--- src/rtl/des_pkg.sv ---
// Shared DES key-schedule definitions: PC-1/PC-2 tables, shift schedule, types.
package des_pkg;

  localparam int unsigned ROUNDS = 16;

  typedef logic [27:0] half_key_t;
  typedef logic [47:0] subkey_t;

  typedef enum logic {
    IDLE = 1'b0,
    RUN  = 1'b1
  } ks_state_t;

  // Entries are 1-based DES bit numbers (bit 1 is the MSB).
  localparam int unsigned PC1 [56] = '{
    57, 49, 41, 33, 25, 17,  9,  1, 58, 50, 42, 34, 26, 18,
    10,  2, 59, 51, 43, 35, 27, 19, 11,  3, 60, 52, 44, 36,
    63, 55, 47, 39, 31, 23, 15,  7, 62, 54, 46, 38, 30, 22,
    14,  6, 61, 53, 45, 37, 29, 21, 13,  5, 28, 20, 12,  4
  };

  localparam int unsigned PC2 [48] = '{
    14, 17, 11, 24,  1,  5,  3, 28, 15,  6, 21, 10,
    23, 19, 12,  4, 26,  8, 16,  7, 27, 20, 13,  2,
    41, 52, 31, 37, 47, 55, 30, 40, 51, 45, 33, 48,
    44, 49, 39, 56, 34, 53, 46, 42, 50, 36, 29, 32
  };

  localparam int unsigned SHIFTS [16] = '{
    1, 1, 2, 2, 2, 2, 2, 2, 1, 2, 2, 2, 2, 2, 2, 1
  };

  function automatic half_key_t rotl(input half_key_t h, input logic two);
    return two ? {h[25:0], h[27:26]} : {h[26:0], h[27]};
  endfunction

  function automatic half_key_t rotr(input half_key_t h, input logic two);
    return two ? {h[1:0], h[27:2]} : {h[0], h[27:1]};
  endfunction

endpackage

--- src/rtl/des_pc2.sv ---
// Combinational PC-2 compression: 56-bit {C,D} to 48-bit round subkey.
module des_pc2
  import des_pkg::*;
(
  input  logic [55:0] cd,
  output logic [47:0] subkey
);

  for (genvar g = 0; g < 48; g++) begin : g_pc2
    assign subkey[47-g] = cd[56-PC2[g]];
  end

  // DES bits 9,18,22,25,35,38,43,54 are dropped by PC-2.
  logic unused_cd;
  assign unused_cd = ^{cd[47], cd[38], cd[34], cd[31], cd[21], cd[18], cd[13], cd[2]};

endmodule

--- src/rtl/des_key_schedule.sv ---
// DES key schedule emitting K1..K16 (or K16..K1) with valid/ready handshake.
// Optional DES_KS_PARITY_CHECK_EN adds a registered parity_err output.
module des_key_schedule
  import des_pkg::*;
(
  input  logic        clk,
  input  logic        rst_n,
  input  logic        key_valid,
  input  logic [63:0] key,
  input  logic        decrypt,
  output logic        key_ready,
  output logic        subkey_valid,
  input  logic        subkey_ready,
  output logic [47:0] subkey,
  output logic [4:0]  round,
  output logic        last
`ifdef DES_KS_PARITY_CHECK_EN
  ,
  output logic        parity_err
`endif
);

  ks_state_t state_q, state_d;
  half_key_t c_q, c_d, d_q, d_d;
  logic [4:0] round_q, round_d;
  logic       dec_q, dec_d;
  logic [55:0] pc1_cd;
  logic [3:0]  sidx;
  logic        two;
  logic        accept;

  for (genvar g = 0; g < 56; g++) begin : g_pc1
    assign pc1_cd[55-g] = key[64-PC1[g]];
  end

  assign accept = key_valid && (state_q == IDLE);

  // Encrypt pre-rotates at load so step 1 shows K1; decrypt loads C0/D0 (= K16)
  // and then walks the schedule backwards with right rotations.
  always_comb begin
    state_d      = state_q;
    c_d          = c_q;
    d_d          = d_q;
    round_d      = round_q;
    dec_d        = dec_q;
    key_ready    = (state_q == IDLE);
    subkey_valid = (state_q == RUN);
    last         = (state_q == RUN) && (round_q == 5'(ROUNDS));
    sidx         = dec_q ? 4'(5'd16 - round_q) : round_q[3:0];
    two          = (SHIFTS[sidx] == 2);
    case (state_q)
      IDLE: begin
        if (key_valid) begin
          state_d = RUN;
          round_d = 5'd1;
          dec_d   = decrypt;
          c_d     = decrypt ? pc1_cd[55:28] : rotl(pc1_cd[55:28], 1'b0);
          d_d     = decrypt ? pc1_cd[27:0]  : rotl(pc1_cd[27:0], 1'b0);
        end
      end
      RUN: begin
        if (subkey_ready) begin
          if (round_q == 5'(ROUNDS)) begin
            state_d = IDLE;
            round_d = '0;
          end else begin
            round_d = round_q + 5'd1;
            c_d     = dec_q ? rotr(c_q, two) : rotl(c_q, two);
            d_d     = dec_q ? rotr(d_q, two) : rotl(d_q, two);
          end
        end
      end
      default: state_d = IDLE;
    endcase
  end

  always_ff @(posedge clk or negedge rst_n) begin
    if (!rst_n) begin
      state_q <= IDLE;
      c_q     <= '0;
      d_q     <= '0;
      round_q <= '0;
      dec_q   <= 1'b0;
    end else begin
      state_q <= state_d;
      c_q     <= c_d;
      d_q     <= d_d;
      round_q <= round_d;
      dec_q   <= dec_d;
    end
  end

  assign round = round_q;

  des_pc2 u_pc2 (
    .cd     ({c_q, d_q}),
    .subkey (subkey)
  );

`ifdef DES_KS_PARITY_CHECK_EN
  logic key_par_err;
  // DES keys use odd parity per byte; an even-weight byte is an error.
  assign key_par_err = ~^key[63:56] | ~^key[55:48] | ~^key[47:40] | ~^key[39:32] |
                       ~^key[31:24] | ~^key[23:16] | ~^key[15:8]  | ~^key[7:0];

  always_ff @(posedge clk or negedge rst_n) begin
    if (!rst_n) begin
      parity_err <= 1'b0;
    end else if (accept) begin
      parity_err <= key_par_err;
    end
  end
`else
  logic unused_parity;
  assign unused_parity = ^{accept, key[56], key[48], key[40], key[32],
                           key[24], key[16], key[8], key[0]};
`endif

endmodule
--- config.mk ---
export PLATFORM = asap7
export DESIGN_NAME = des_key_schedule
export DESIGN_NICKNAME = d
export VERILOG_FILES = /design/src/rtl/des_pkg.sv /design/src/rtl/des_pc2.sv /design/src/rtl/des_key_schedule.sv
export SDC_FILE = /design/constraint.sdc
export NUM_CORES = 1
export LEC_CHECK = 0
export BUFFER_PORTS_ARGS = -buffer_cell BUFx2_ASAP7_75t_R
export CAP_MARGIN = 20
export CORE_AREA = 1 1 18.2 18.4
export CORNER = BC
export CTS_BUF_LIST = BUFx4_ASAP7_75t_R BUFx8_ASAP7_75t_R
export DETAILED_ROUTE_END_ITERATION = 6
export DIE_AREA = 0 0 19.2 19.4
export GPL_ROUTABILITY_DRIVEN = 0
export GPL_TIMING_DRIVEN = 0
export SYNTH_ARGS = -nofsm -noshare
export SYNTH_HDL_FRONTEND = slang
export SYNTH_SLANG_ARGS = --single-unit
export TNS_END_PERCENT = 100
--- constraint.sdc ---
# times in ps, capacitances in fF
create_clock -name clk -period 460 [get_ports clk]
set_input_delay 92 -clock clk [delete_from_list [all_inputs] [get_ports clk]]
set_output_delay 92 -clock clk [all_outputs]
set_load 2 [all_outputs]
# [Yosys cells after proc, flatten, opt, wreduce, memory -nomap -nowiden]
# Memories as Yosys holds them, arrays and structs flattened.
# Index checks and enable logic that the tools add are counted.
[classes] add_sub_neg=2 n_mul=0 n_div=0 order_cmp=1 eq_ne=5 n_shift=0 muxes=27 n_bitwise=2 n_reduce_logical=4
[op_table] cell="2-to-1 mux 28 bit" count=14
[op_table] cell="one-hot mux 28 bit (2 select lines)" count=2
[op_table] cell="2-to-1 mux 32 bit" count=2
[op_table] cell="== test 32 x 2 -> 1 bit, second input constant" count=1
[op_table] cell="2-to-1 mux 5 bit" count=3
[op_table] cell="one-hot mux 5 bit (2 select lines)" count=1
[op_table] cell="inequality test 2 bit, second input constant" count=3
[op_table] cell="adder 5 x 1 -> 5 bit, second input constant" count=1
[op_table] cell="== test 5 bit, second input constant" count=1
[op_table] cell=">= comparator 5 bit, second input constant" count=1
[op_table] cell="NOT 4 -> 5 bit" count=1
[op_table] cell="2-to-1 mux 4 bit" count=1
[op_table] cell="AND reduction 2 bit" count=2
[op_table] cell="subtractor 1 x 4 -> 4 bit, first input constant" count=1
[op_table] cell="2-to-1 mux 1 bit" count=3
[op_table] cell="AND reduction 3 bit" count=1
[op_table] cell="one-hot mux 1 bit (2 select lines)" count=1
[op_table] cell="logical AND 1 bit" count=1
[op_table] cell="NOT 1 bit" count=1
[word_totals] regBits=63 latch_bits=0 ram_bits=0 rom_bits=512 in_bits=69 out_inout_bits=56 elab_cells=47 mem_count=1
[mem_list] memory="(name not given)" words=16 width=32 rd=1 rd_ports_with_merged_regs=0 wr=0 line_no="des_key_schedule.sv:50" rtl="two = (SHIFTS[sidx] == 2);"

# [Longest topological paths before layout]
# Gate-level depths: netlist of the first run.
[logic_depth] depth_word=12 ltp_mapped=8 mapped_depth_nobuf=5

# [Hierarchy]
# A second synthesis of the first run with hierarchy kept.
[unflattened] hier_cells=802 area_unflattened_um2=92.248
[by_module_without_submodules] module="des_key_schedule" instances=1 cells_each=754 area_each_um2=88.748 seq_area_each_um2=23.882
[by_module_without_submodules] module="des_pc2" instances=1 cells_each=48 area_each_um2=3.499 seq_area_each_um2=0.000

# [Least setup slack after synthesis of the first run]
# OpenSTA, ideal clock, no wires.
[synth_path] path_kind="input to register" start="in key_valid" end="reg c_q[10]" setup_ps=14.8 arrival_time_ps=219.0 required_ps=445.2 slack_ps=226.1 cell_stages=7 path_buffers=3 path_cell_list="NAND2x1 OAI21x1 BUFx2 NAND2x1 BUFx2 BUFx2 AO22x1"
[synth_between] elab_chain_len=2
[synth_rtl] item="from (decl)" line_no="des_key_schedule.sv:8" rtl="input logic key_valid,"
[synth_rtl] item="inequality test 2 bit (no line)"
[synth_rtl] item="AND reduction 3 bit (no line)"
[synth_rtl] item="to (signal assigned)" line_no="des_key_schedule.sv:80" rtl="c_q <= '0;"
[synth_rtl] item="to (signal assigned)" line_no="des_key_schedule.sv:86" rtl="c_q <= c_d;"
[synth_rtl] item="to (decl)" line_no="des_key_schedule.sv:24" rtl="half_key_t c_q, c_d, d_q, d_d;"
# Every way passes these cells.
# A chain may end at the register's enable or synchronous reset.

# [Final worst setup path of the first run]
[layout_path] start="reg round_q[0], in the netlist round[0]" end="out last"
[layout_between] elab_chain_len=2
[layout_rtl] item="from (decl)" line_no="des_key_schedule.sv:25" rtl="logic [4:0] round_q, round_d;"
[layout_rtl] item="from (signal assigned)" line_no="des_key_schedule.sv:88" rtl="round_q <= round_d;"
[layout_rtl] item="== test 5 bit" line_no="des_key_schedule.sv:48" rtl="last = (state_q == RUN) && (round_q == 5'(ROUNDS));"
[layout_rtl] item="logical AND 1 bit" line_no="des_key_schedule.sv:48"
[layout_rtl] item="to (decl)" line_no="des_key_schedule.sv:16" rtl="output logic last"
# Every way passes these cells.

==> run summary, run 1 <==
The flow ran to the end, and the final reports show no timing, DRC or antenna violations. The violation count after the first detailed-routing iteration came out at 231. In this run the post-CTS setup repair buffer count came out at 0. At the pin with the least slew margin, the transition time is 257 ps. The required arrival time at the worst endpoint is 368 ps. The number of pins with negative max-slew slack in the final report is 0. For this run, the leading register cell type out of synthesis is DFFASRHQNx1_ASAP7_75t_R. The finished layout cell area is 104 um^2.

The hold path startpoint is d_q[2]. The antenna diode count is 0. The worst register-to-register path has a depth of 8. In the post-synthesis netlist, the cell with the most instances is AO21x1_ASAP7_75t_R. Global routing used 20.1% of the available M2 tracks. The routed layout has 7950 vias.

Setup repair after global routing left no endpoint under its margin. The number of H-tree levels is 3. In this run the worst path has a maximum fanout of 7. The number of buffers on the longest clock path came out at 2.

The clock-pin slew reported for the worst setup and hold paths after clock tree synthesis is 19 ps. The end-of-flow core utilization came out at 35.1%. The number of buffers inserted by port buffering is 116. The detailed-router iteration count before antenna repair is 4. The internal power of the cells totals 1.20 mW. The aggregate negative setup slack is 0 ps.

After layout, the worst path uses 62.4% of the clock period. Counting every instance in the synthesized netlist gives 792. The via count of the first global-routing pass is 7394. Synthesis inferred 63 register bits. The worst vdd rail ir drop came out at 4.46 mV. The worst setup path is launched from a flip-flop.

The element type at the critical path end is an output port. The portion of total power attributed to sequential cells came out at 23.1%. In the synthesized netlist, the cells that appear most often are AO21x1_ASAP7_75t_R (182), BUFx2_ASAP7_75t_R (106), NAND2x1_ASAP7_75t_R (102).

The share of total power in combinational logic came out at 69.7%. Of the cells placed in the final design, the portion with a size suffix greater than 1 is 37.8%. The starting utilization of the core area came out at 29.5%. The depth of the worst hold-timing path came out at 1. The number of top-level design ports is 125. The clock network power share came out at 7.2%. The kind of critical path is reg -> out.

Headroom to the max-slew limit came out at 19.7%. The worst register-to-register path begins at subkey_valid. For this run, the post-layout net count is 1050. The Yosys warning count is 1. The first-pass GRT wire length came out at 4010 um.

From left edge to right edge, the die measures 19.2 um. Data arrives at the worst endpoint at 195 ps. By area the synthesized netlist is led by DFFASRHQNx1_ASAP7_75t_R (27%), AO21x1_ASAP7_75t_R (18%), NAND2x1_ASAP7_75t_R (10%), BUFx2_ASAP7_75t_R (8.8%), AND2x2_ASAP7_75t_R (6.3%). For this block, the routed nets add up to 2690 um of wire. The finished layout holds 1113 standard cells, fillers aside. The largest area contributor in the synthesized netlist is DFFASRHQNx1_ASAP7_75t_R. After global routing, the most crowded layer is M2. The number of failing hold endpoints at the final stage is 0.

After floorplanning, the core was divided into 64 placement rows. Gates resized during post-CTS repair numbered 0. The total of hold buffers inserted after clock tree synthesis came out at 0. The maximum number of pins on one net before global-route repair came out at 64.

The ratio of total power to cell area is 20700 nW/um^2. The detail route stage leaves a number of antenna-violating nets equal to 0. The design draws 2.16 mW.

The wire-length estimate of the detail-placed layout is 2070 um. The area of the placeable core came out at 297 um^2. The fraction of post-synthesis cell area in the top cell type by area came out at 27.2%. The average routed wire per standard cell is 2.42 um.

The worst min-delay path category is reg -> reg. The tool flagged a number of max-cap violations equal to 0. Counting I/O delays and the setup requirement, the final critical path takes 287 ps.

After global routing the overflow that remains totals 0. The residual DRC count came out at 0. The leakage power total came out at 55.5 nW. The global-route usage over all layers is 8.67%. The area growth from synthesis to layout is 18.8%.

The tree built by TritonCTS fans out to 63 sinks. The CTS buffer count is 9. In the global route stage, M4 resource usage came out at 1.88%.

The number of instances in the placed design came out at 1098. Setup violations remaining at the end of the flow were counted as 0. The switching part of the total is 44.4%. The worst-case clock skew is 4.42 ps. The clock network latency to the later pin of the worst-skew pair came out at 49 ps. The worst reg-to-reg setup slack is 215 ps. The placed standard-cell area came out at 103 um^2.

The sequential element share of the synthesized area is 27.2%. The net switching power of the design came out at 0.959 mW. The floorplan step defined a die boundary enclosing 372 um^2. The synthesized area divided by synthesized cell count is 0.111 um^2. The M3 layer usage reported by global route is 17.4%.

The timing-limited maximum frequency is 3480 MHz. The path with the worst hold slack has its endpoint at d_q[2]. In this run the vertical extent of the chip is 19.4 um. The post-synthesis instance area is 87.7 um^2.

The number of fillers in the final layout came out at 1650. Of all flip-flops after synthesis, the portion carrying an async set or reset was 100%. The via count normalized by instance count is 7.14. The cell at the root of the clock tree is BUFx4_ASAP7_75t_R. The number of different library cells used by synthesis comes to 29. TritonCTS built the clock tree. In this run the critical register-to-register path is captured at c_q[3].
==> power groups by stage <==
stage / sequential (mW) / clock, mW / combinational (mW)
2_1_floorplan: 0.483 / 0 / 1.23
3_3_place_gp: 0.503 / 0 / 1.49
3_5_place_dp: 0.504 / 0 / 1.50
4_1_cts: 0.498 / 0.156 / 1.50
5_1_grt: 0.506 / 0.163 / 1.57
6_report: 0.499 / 0.156 / 1.51
==> critical path, cell delays in order (launching register included) <==
cell                     delay [ps]
DFFASRHQNx1_ASAP7_75t_R          45
BUFx6f_ASAP7_75t_R               17
NAND2x1_ASAP7_75t_R               8
OR5x1_ASAP7_75t_R                48
INVx1_ASAP7_75t_R                11
BUFx2_ASAP7_75t_R                16
==> cells in the final DEF, fill, tap and decap left out, types with 3 or more instances in the layout <==
| master | netlist | routed |
|---|---|---|
| BUFx2_ASAP7_75t_R | 106 | 222 |
| AO21x1_ASAP7_75t_R | 182 | 182 |
| NAND2x1_ASAP7_75t_R | 102 | 102 |
| INVx1_ASAP7_75t_R | 64 | 64 |
| AND2x2_ASAP7_75t_R | 63 | 63 |
| DFFASRHQNx1_ASAP7_75t_R | 63 | 63 |
| TIEHIx1_ASAP7_75t_R | 1 | 63 |
| AND3x1_ASAP7_75t_R | 44 | 44 |
| OA21x2_ASAP7_75t_R | 40 | 40 |
| AO22x1_ASAP7_75t_R | 31 | 31 |
| OR3x1_ASAP7_75t_R | 25 | 25 |
| OA211x2_ASAP7_75t_R | 20 | 20 |
| AO221x1_ASAP7_75t_R | 10 | 10 |
| BUFx4_ASAP7_75t_R | 0 | 10 |
| NOR2x1_ASAP7_75t_R | 6 | 6 |
| BUFx6f_ASAP7_75t_R | 4 | 4 |
| OR4x1_ASAP7_75t_R | 4 | 4 |
| OAI21x1_ASAP7_75t_R | 4 | 4 |
| AND4x1_ASAP7_75t_R | 4 | 4 |
| BUFx3_ASAP7_75t_R | 3 | 3 |
| AOI221x1_ASAP7_75t_R | 3 | 3 |
==> routing by layer <==
| layer | wire, um | share of wire [%] |
|---|---|---|
| M2 | 1040 | 39 |
| M3 | 1290 | 48 |
| M4 | 259 | 9.6 |
| M5 | 105 | 3.9 |
| M6 | 0 | 0 |
| M7 | 0 | 0 |
==> sequential cells by signal, summed over array words and instances, names as in the netlist <==
signal / flops
subkey_valid: 1
c_q: 28
dec_q: 1
round: 5
d_q: 28
==> cells by family (layout without fill, tap and decap cells) <==
logic type      after synthesis  count (layout)  share of synthesized area [%]
compound gates              296             296                           34.0
other cells                   1              63                         0.0499
flops                        63              63                           27.2
buf+inv                     180             311                           13.3
simple gates                252             252                           25.4
==> worst max-delay path by stage <==
stage,startpoint,end,slack (ps),cells after the start
after floorplan,key_valid,c_q[10],226,7
after global placement,key_valid,c_q[10],181,8
after detailed placement,key_valid,c_q[7],181,8
after CTS,round[0],last,174,5
after global routing,subkey_valid,subkey_valid,166,4
final,round[0],last,173,5
==> area by class of cell <==
class | count | area (um^2) | area share (%)
clock buffers | 12 | 1.37 | 1.32
clock inverters | 3 | 0.219 | 0.210
inverters | 65 | 2.89 | 2.77
well taps | 128 | 3.73 | 3.58
plain buffers | 115 | 8.81 | 8.45
multi-input cells | 548 | 52.1 | 50.0
repair buffers | 116 | 8.46 | 8.12
flip-flops and latches | 63 | 23.9 | 22.9
tie cells | 63 | 2.76 | 2.65
==> stage by stage <==
step	hold slack (ps)	worst slack (ps)
final	48.5	173
after global routing	49.4	166
after CTS	47.9	174
after detailed placement	47.4	181
after global placement	48.0	181
after floorplan	43.8	226
(Power assumes the default switching activity.)
==> run 2: changes to the inputs <==
- clock period: 460 -> 240 ps (I/O delays scaled with it)
==> run 2 against run 1 <==
Effect of this change:
- critical path depth up 3
- flip-flop and latch count is the same
- register-to-register slack got worse by 210 ps
- critical path type is now reg -> reg
- largest cell class unchanged
==> run summary, run 2 (synthesis results as in run 1) <==
The maximum number of pins on one net before global-route repair came out at 64 (unchanged). The via count of the first global-routing pass is 7394 (unchanged). The worst setup path startpoint is subkey_valid (was round[0]). The leakage power total is 55.8 nW (was 55.5 nW). The number of fillers in the final layout came out at 1651 (was 1650). The number of buffers on the longest clock path came to 2 (unchanged).

The starting utilization of the core area is 29.5% (unchanged). Unrepaired setup endpoints after global routing: yes (was no). The critical path's largest stage delay is 43 ps (was 48 ps). The CTS buffer count was 9 (unchanged). The ratio of total power to cell area came out at 39800 nW/um^2 (was 20700 nW/um^2).

The clock-pin slew reported for the worst setup and hold paths after clock tree synthesis is 18 ps (was 19 ps). The count of nets after finishing came out at 1051 (was 1050). The logic depth of the worst register-to-register path is 8 (unchanged). The via count normalized by instance count came out at 7.15 (was 7.14). The total of hold buffers inserted after clock tree synthesis came out at 0 (unchanged). The total die area is 372 um^2 (unchanged).

The total number of vias is 7964 (was 7950). The element type at the critical path end is a flip-flop (was output port). The CTS tree is done (unchanged). The global-route usage over all layers came out at 8.67% (unchanged). The detailed-router iteration count before antenna repair came out at 4 (unchanged). The maximum fanout count along the critical path came to 10 (was 7).

The standard cell with the maximum stage delay on the critical path was DFFASRHQNx1_ASAP7_75t_R (was OR5x1_ASAP7_75t_R). The post-route total power came to 4.15 mW (was 2.16 mW). The total detailed-routing wirelength is 2690 um (unchanged). The smallest clock period supported by the final layout is computed as 235 ps. The area of the placeable core was 297 um^2 (unchanged). The commonest non-fill, non-tap cell in the layout is BUFx2_ASAP7_75t_R (unchanged). The transition time of the tightest slew-check pin is 254 ps (was 257 ps). The max-cap check violation count came out at 0 (unchanged). The area used by multi-input combinational logic is 52.1 um^2 (about the same). The final worst hold slack is 20.4 ps (was 48.5 ps).

The cell at the root of the clock tree is BUFx4_ASAP7_75t_R (unchanged). The worst reg-to-reg setup slack came to 5 ps (was 215 ps). The kind of critical path was reg -> reg (was reg -> out).

The post-route antenna net violation count came out at 0 (unchanged). The antenna diode count is 0 (unchanged). The clock sink total came out at 63 (unchanged). The number of cell rows came out at 64 (unchanged). The average routed wire per standard cell came out at 2.42 um (about the same). The final non-filler cell total was 1114 (was 1113). The placed standard-cell area came out at 103 um^2 (unchanged).

The hold path startpoint was subkey_ready (was d_q[2]). The storage element area is 23.9 um^2 (unchanged). The worst max-slew margin expressed relative to the limit came out at 20.7% (was 19.7%). The aggregate negative setup slack came out at 0 ps (unchanged). The finished layout cell area is 104 um^2 (about the same). Outcome: completed (unchanged). The final count of negative-setup-slack endpoints came out at 0 (unchanged).

The worst vdd rail ir drop came to 8.57 mV (was 4.46 mV). The HPWL after detailed placement came out at 2070 um (unchanged). The number of top-level design ports is 125 (unchanged). The required arrival time at the worst endpoint was 274 ps (was 368 ps). The violation count after the first detailed-routing iteration is 205 (was 231). The y dimension of the die is 19.4 um (unchanged).

The fraction of final layout cells with drive strength greater than 1 is 38.0% (was 37.8%). List of cells traversed by the critical path: BUFx2, NAND2x2, OAI21x1, BUFx2, NAND2x1, BUFx3, BUFx2, AO22x1 (was BUFx6f, NAND2x1, OR5x1, INVx1, BUFx2). The data arrival at the endpoint of the critical path came to 268 ps (was 195 ps). The type of origin of the critical path is a flip-flop (unchanged). The number of failing hold endpoints at the final stage is 0 (unchanged). The launching point of the worst reg2reg path is subkey_valid (unchanged). The worst-case clock skew was 3.92 ps (was 4.42 ps).

The number of H-tree levels is 3 (unchanged). The first-pass GRT wire length is 4010 um (unchanged). The end of the worst register-to-register path is c_q[3] (unchanged).

The residual DRC count came to 0 (unchanged). The timing-limited maximum frequency came out at 4260 MHz. The number of pins with negative max-slew slack in the final report is 0 (unchanged).

The clock network latency to the later pin of the worst-skew pair came to 48 ps (was 49 ps). The worst min-delay path category is in -> reg (was reg -> reg). In this design, the critical path's most frequently occurring cell is BUFx2_ASAP7_75t_R. The portion of the clock cycle consumed by the worst path in the final layout came out at 97.7%. Commonest cells after routing, fill and taps aside: BUFx2_ASAP7_75t_R (219), AO21x1_ASAP7_75t_R (182), NAND2x1_ASAP7_75t_R (101) (was BUFx2_ASAP7_75t_R (222), AO21x1_ASAP7_75t_R (182), NAND2x1_ASAP7_75t_R (102)). The overall die width is 19.2 um (unchanged). The remaining global-route overflow is 0 (unchanged). The number of buffers inserted by port buffering is 116 (unchanged). The area growth from synthesis to layout came out at 19.0% (was 18.8%). The capturing element of the worst setup path is c_q[3] (was last).

The number of instances in the placed design came out at 1098 (unchanged).
## run 2: worst max-delay path: cells and delay by family (launching register included)
| kind | cells | cell delay, ps |
|---|---|---|
| DFF | 1 | 43 |
| AOI/OAI and AO/OA | 2 | 34 |
| buffers and inverters | 4 | 97 |
| and+or+nand+nor | 2 | 38 |
## run 2: final cells by class
class | instances | share of cell area [%]
Inverter | 65 | 2.78
Timing Repair Buffer | 118 | 8.28
Tap cell | 128 | 3.58
Clock buffer | 12 | 1.31
Sequential cell | 63 | 22.9
Clock inverter | 3 | 0.210
Tie cell | 63 | 2.64
Buffer | 114 | 8.38
Multi-Input combinational cell | 548 | 49.9
## run 2: per-stage QoR
stage	util (%)	setup slack [ps]
2_1_floorplan	-	22.5
3_3_place_gp	34.6	0.905
3_5_place_dp	34.6	0.659
4_1_cts	35.1	-2.53
5_1_grt	35.2	-2.05
6_report	35.2	5.41
## run 2: worst min path at each step
stage	to	cells past startpoint
finish	round[1]	3
CTS	round[1]	3
global route	round[1]	3
floorplan	c_q[0]	0
global placement	d_q[2]	1
detailed placement	d_q[2]	1
## run 2: repair_timing
action | 4_1_cts | 5_1_grt
hold endpoints to repair | 0 | 0
setup endpoints to repair | 12 | 12
gates resized for setup | 0 | 4
setup buffers | 1 | 1
pin swaps | 1 | 1
## run 2: power breakdown
part           leakage [nW]  total (mW)  switching [mW]  internal, mW
Clock                  1.21       0.297           0.155         0.142
Sequential             7.46       0.956           0.242         0.714
Combinational          47.1        2.90            1.44          1.45
Total                  55.8        4.15            1.84          2.31
## run 2: routing by layer
layer	routed length (um)	vias to the layer above	part of all wire, %	GRT usage, %
M7	0	-	0	0
M6	0	0	0	0
M5	104	0	3.9	2.80
M4	262	90	9.7	1.88
M3	1290	569	48	17.4
M2	1030	4321	38	20.1
M1	-	2984	-	-
==> run 3: changes to the inputs <==
- CORE_AREA: 1 1 18.2 18.4 -> 1 1 18.7 18.9
- DIE_AREA: 0 0 19.2 19.4 -> 0 0 19.7 19.9
- SYNTH_HIERARCHICAL: unset -> 1
- SYNTH_MINIMUM_KEEP_SIZE: unset -> 0
==> run 3 against run 2 <==
Effect of this change:
- via count fell by 1.8%
- flip-flop and latch count did not move
- worst hold slack improved by 4.3 ps
- combinational power rose by 7.9%
- maximum frequency fell by 0.66%
- wire length fell by 3.2%
- synthesized cell count rose by 0.38%
- largest power group unchanged
- setup slack got worse by 1.6 ps
- sequential share of layout area fell by 0.93 points
- global-route usage fell by 0.65 points
- non-clock buffer count rose by 5
==> run summary, run 3 <==
The number of instances in the placed design came to 1104 (was 1098). The total detailed-routing wirelength was 2610 um (was 2690 um). The residual DRC count is 0 (unchanged).

The detailed-router iteration count before antenna repair is 4 (unchanged). The Yosys warning count came out at 33 (was 1). The logic depth of the worst register-to-register path is 9 (was 8). The violation count after the first detailed-routing iteration was 146 (was 205). The number of cell rows is 66 (was 64). The type of origin of the critical path is a flip-flop (unchanged). The portion of the clock cycle consumed by the worst path in the final layout is 98.4% (was 97.7%). The number of fillers in the final layout came out at 1652 (was 1651). The end of the worst register-to-register path is c_q[25] (was c_q[3]). The commonest non-fill, non-tap cell in the layout is BUFx2_ASAP7_75t_R (unchanged). The fraction of final layout cells with drive strength greater than 1 is 35.9% (was 38.0%). The cell at the root of the clock tree is BUFx4_ASAP7_75t_R (unchanged). The kind of critical path is reg -> reg (unchanged). The global-route usage over all layers came out at 8.02% (was 8.67%). The first-pass GRT wire length is 3900 um (was 4010 um). The max-cap check violation count is 0 (unchanged).

The number of buffers inserted by port buffering came out at 115 (was 116). The post-route antenna net violation count is 0 (unchanged). The minimum setup slack in the final design came out at 3.86 ps (was 5.41 ps). The total number of vias is 7822 (was 7964). The data arrival at the endpoint of the critical path came to 269 ps (was 268 ps).

The HPWL after detailed placement came out at 2000 um (was 2070 um). The remaining global-route overflow came out at 0 (unchanged). The leakage power total is 58.5 nW (was 55.8 nW). Outcome: completed (unchanged). The switching part of the total came to 46.9% (was 44.3%). The clock sink total is 63 (unchanged). The gate count after technology mapping came to 795 (was 792). The y dimension of the die came out at 19.9 um (was 19.4 um). The maximum fanout count along the critical path came out at 10 (unchanged). The internal power summed over all cells is 2.34 mW (was 2.31 mW). The total die area came out at 392 um^2 (was 372 um^2). The timing-limited maximum frequency came out at 4230 MHz (was 4260 MHz). The post-synthesis instance area came out at 91.9 um^2 (was 87.7 um^2). The net switching power of the design was 2.06 mW (was 1.84 mW). The synthesized area divided by synthesized cell count is 0.116 um^2 (was 0.111 um^2).

The worst min-delay path category was in -> reg (unchanged). The number of top-level design ports came out at 125 (unchanged). The storage element area came out at 23.9 um^2 (unchanged). The endpoint with the worst hold slack was c_q[7] (was round[1]). The worst max-slew margin expressed relative to the limit came out at 27.6% (was 20.7%). The number of H-tree levels is 3 (unchanged). The worst-case clock skew came out at 3.20 ps (was 3.92 ps).

The number of failing hold endpoints at the final stage is 0 (unchanged). The required arrival time at the worst endpoint came out at 273 ps (was 274 ps). The clock network power share came out at 5.8% (was 7.2%).

The area growth from synthesis to layout came out at 18.3% (was 19.0%). The hold path startpoint is key[37] (was subkey_ready). The aggregate negative setup slack came out at 0 ps (unchanged). The number of buffers on the longest clock path came out at 2 (unchanged). The finished layout cell area came out at 109 um^2 (was 104 um^2). The count of nets after finishing came to 1058 (was 1051). The via count of the first global-routing pass came to 7167 (was 7394).

The setup slack at placement is 12.9 ps (was 0.659 ps). The ratio of total power to cell area was 40500 nW/um^2 (was 39800 nW/um^2). The depth of the worst hold-timing path is 4 (was 3). The starting utilization of the core area came to 29.2% (was 29.5%). The transition time of the tightest slew-check pin came to 232 ps (was 254 ps). The placed standard-cell area came out at 107 um^2 (was 103 um^2). The post-route total power came to 4.40 mW (was 4.15 mW). The overall die width came out at 19.7 um (was 19.2 um). The worst reg-to-reg setup slack came out at 4 ps (was 5 ps). The via count normalized by instance count was 6.97 (was 7.15). The average routed wire per standard cell came out at 2.32 um (was 2.42 um). The clock-pin slew reported for the worst setup and hold paths after clock tree synthesis is 18 ps (about the same). The antenna diode count came out at 0 (unchanged).

The area used by multi-input combinational logic is 55.7 um^2 (was 52.1 um^2). The launching point of the worst reg2reg path is round[1] (was subkey_valid). The clock network latency to the later pin of the worst-skew pair is 48 ps (about the same).

The maximum number of pins on one net before global-route repair is 64 (unchanged). The minimum period implied by the final worst setup slack came to 236 ps (was 235 ps). The end-of-flow core utilization came out at 34.6% (was 35.2%). The portion of total power attributed to sequential cells came out at 23.1% (was 23.0%).

The element type at the critical path end is a flip-flop (unchanged). The CTS buffer count came to 9 (unchanged). Commonest cells after routing, fill and taps aside: BUFx2_ASAP7_75t_R (204), AO21x1_ASAP7_75t_R (145), NAND2x1_ASAP7_75t_R (90) (was BUFx2_ASAP7_75t_R (219), AO21x1_ASAP7_75t_R (182), NAND2x1_ASAP7_75t_R (101)). The final count of negative-setup-slack endpoints came out at 0 (unchanged). The final non-filler cell total was 1122 (was 1114). Unrepaired setup endpoints after global routing: no (was yes).

The area of the placeable core came out at 315 um^2 (was 297 um^2). The final worst hold slack is 24.6 ps (was 20.4 ps). The share of total power in combinational logic is 71.1% (was 69.8%).

The CTS tree was done (unchanged). The number of pins with negative max-slew slack in the final report is 0 (unchanged). The worst vdd rail ir drop came out at 8.01 mV (was 8.57 mV).
[run 3: per-layer routing]
layer	global-route usage (%)	wire length, um	share of wire (%)
M6	0	0	0
M4	1.54	208	8.0
M7	0	0	0
M5	2.85	116	4.4
M2	19.1	1070	41
M3	15.6	1210	47
[run 3: worst max-delay path by stage]
stage / startpoint / slack (ps) / depth (start not counted) / endpoint
final: round[1] / 4 / 9 / c_q[25]
after global routing: round[1] / 0.5 / 6 / last
after CTS: round[1] / 1 / 6 / last
after detailed placement: subkey_valid / 13 / 5 / last
after global placement: subkey_valid / 11 / 5 / last
after floorplan: round[1] / 34 / 7 / d_q[23]
[run 3: layout make-up]
type | instances | share of cell area [%]
plain buffers | 115 | 8.94
clock buffers | 10 | 1.01
clock inverters | 2 | 0.121
inverters | 59 | 2.43
multi-input cells | 556 | 51.2
flip-flops and latches | 63 | 22.0
well taps | 132 | 3.54
tie cells | 63 | 2.53
repair buffers | 122 | 8.32
[run 3: what timing repair did]
item,CTS,global route
hold endpoints to repair,0,0
endpoints found under the setup margin,1,1
setup buffers,2,5
hold buffers,0,0
resized for setup,4,1
[run 3: power groups by stage]
stage               Sequential (mW)  Clock, mW  Combinational (mW)
global placement               1.04          0                3.07
finish                         1.02      0.255                3.13
floorplan                     0.975          0                2.60
detailed placement             1.03          0                3.08
global route                   1.03      0.270                3.26
CTS                            1.02      0.255                3.11
[run 3: worst max-delay path, stage by stage (launching register included)]
cell and delay (ps):
DFFASRHQNx1_ASAP7_75t_R 43, BUFx6f_ASAP7_75t_R 17, INVx3_ASAP7_75t_R 6, OR5x1_ASAP7_75t_R 32, BUFx3_ASAP7_75t_R 15, BUFx6f_ASAP7_75t_R 13
AOI21x1_ASAP7_75t_R 19, BUFx6f_ASAP7_75t_R 22, BUFx4f_ASAP7_75t_R 23, AO22x2_ASAP7_75t_R 22
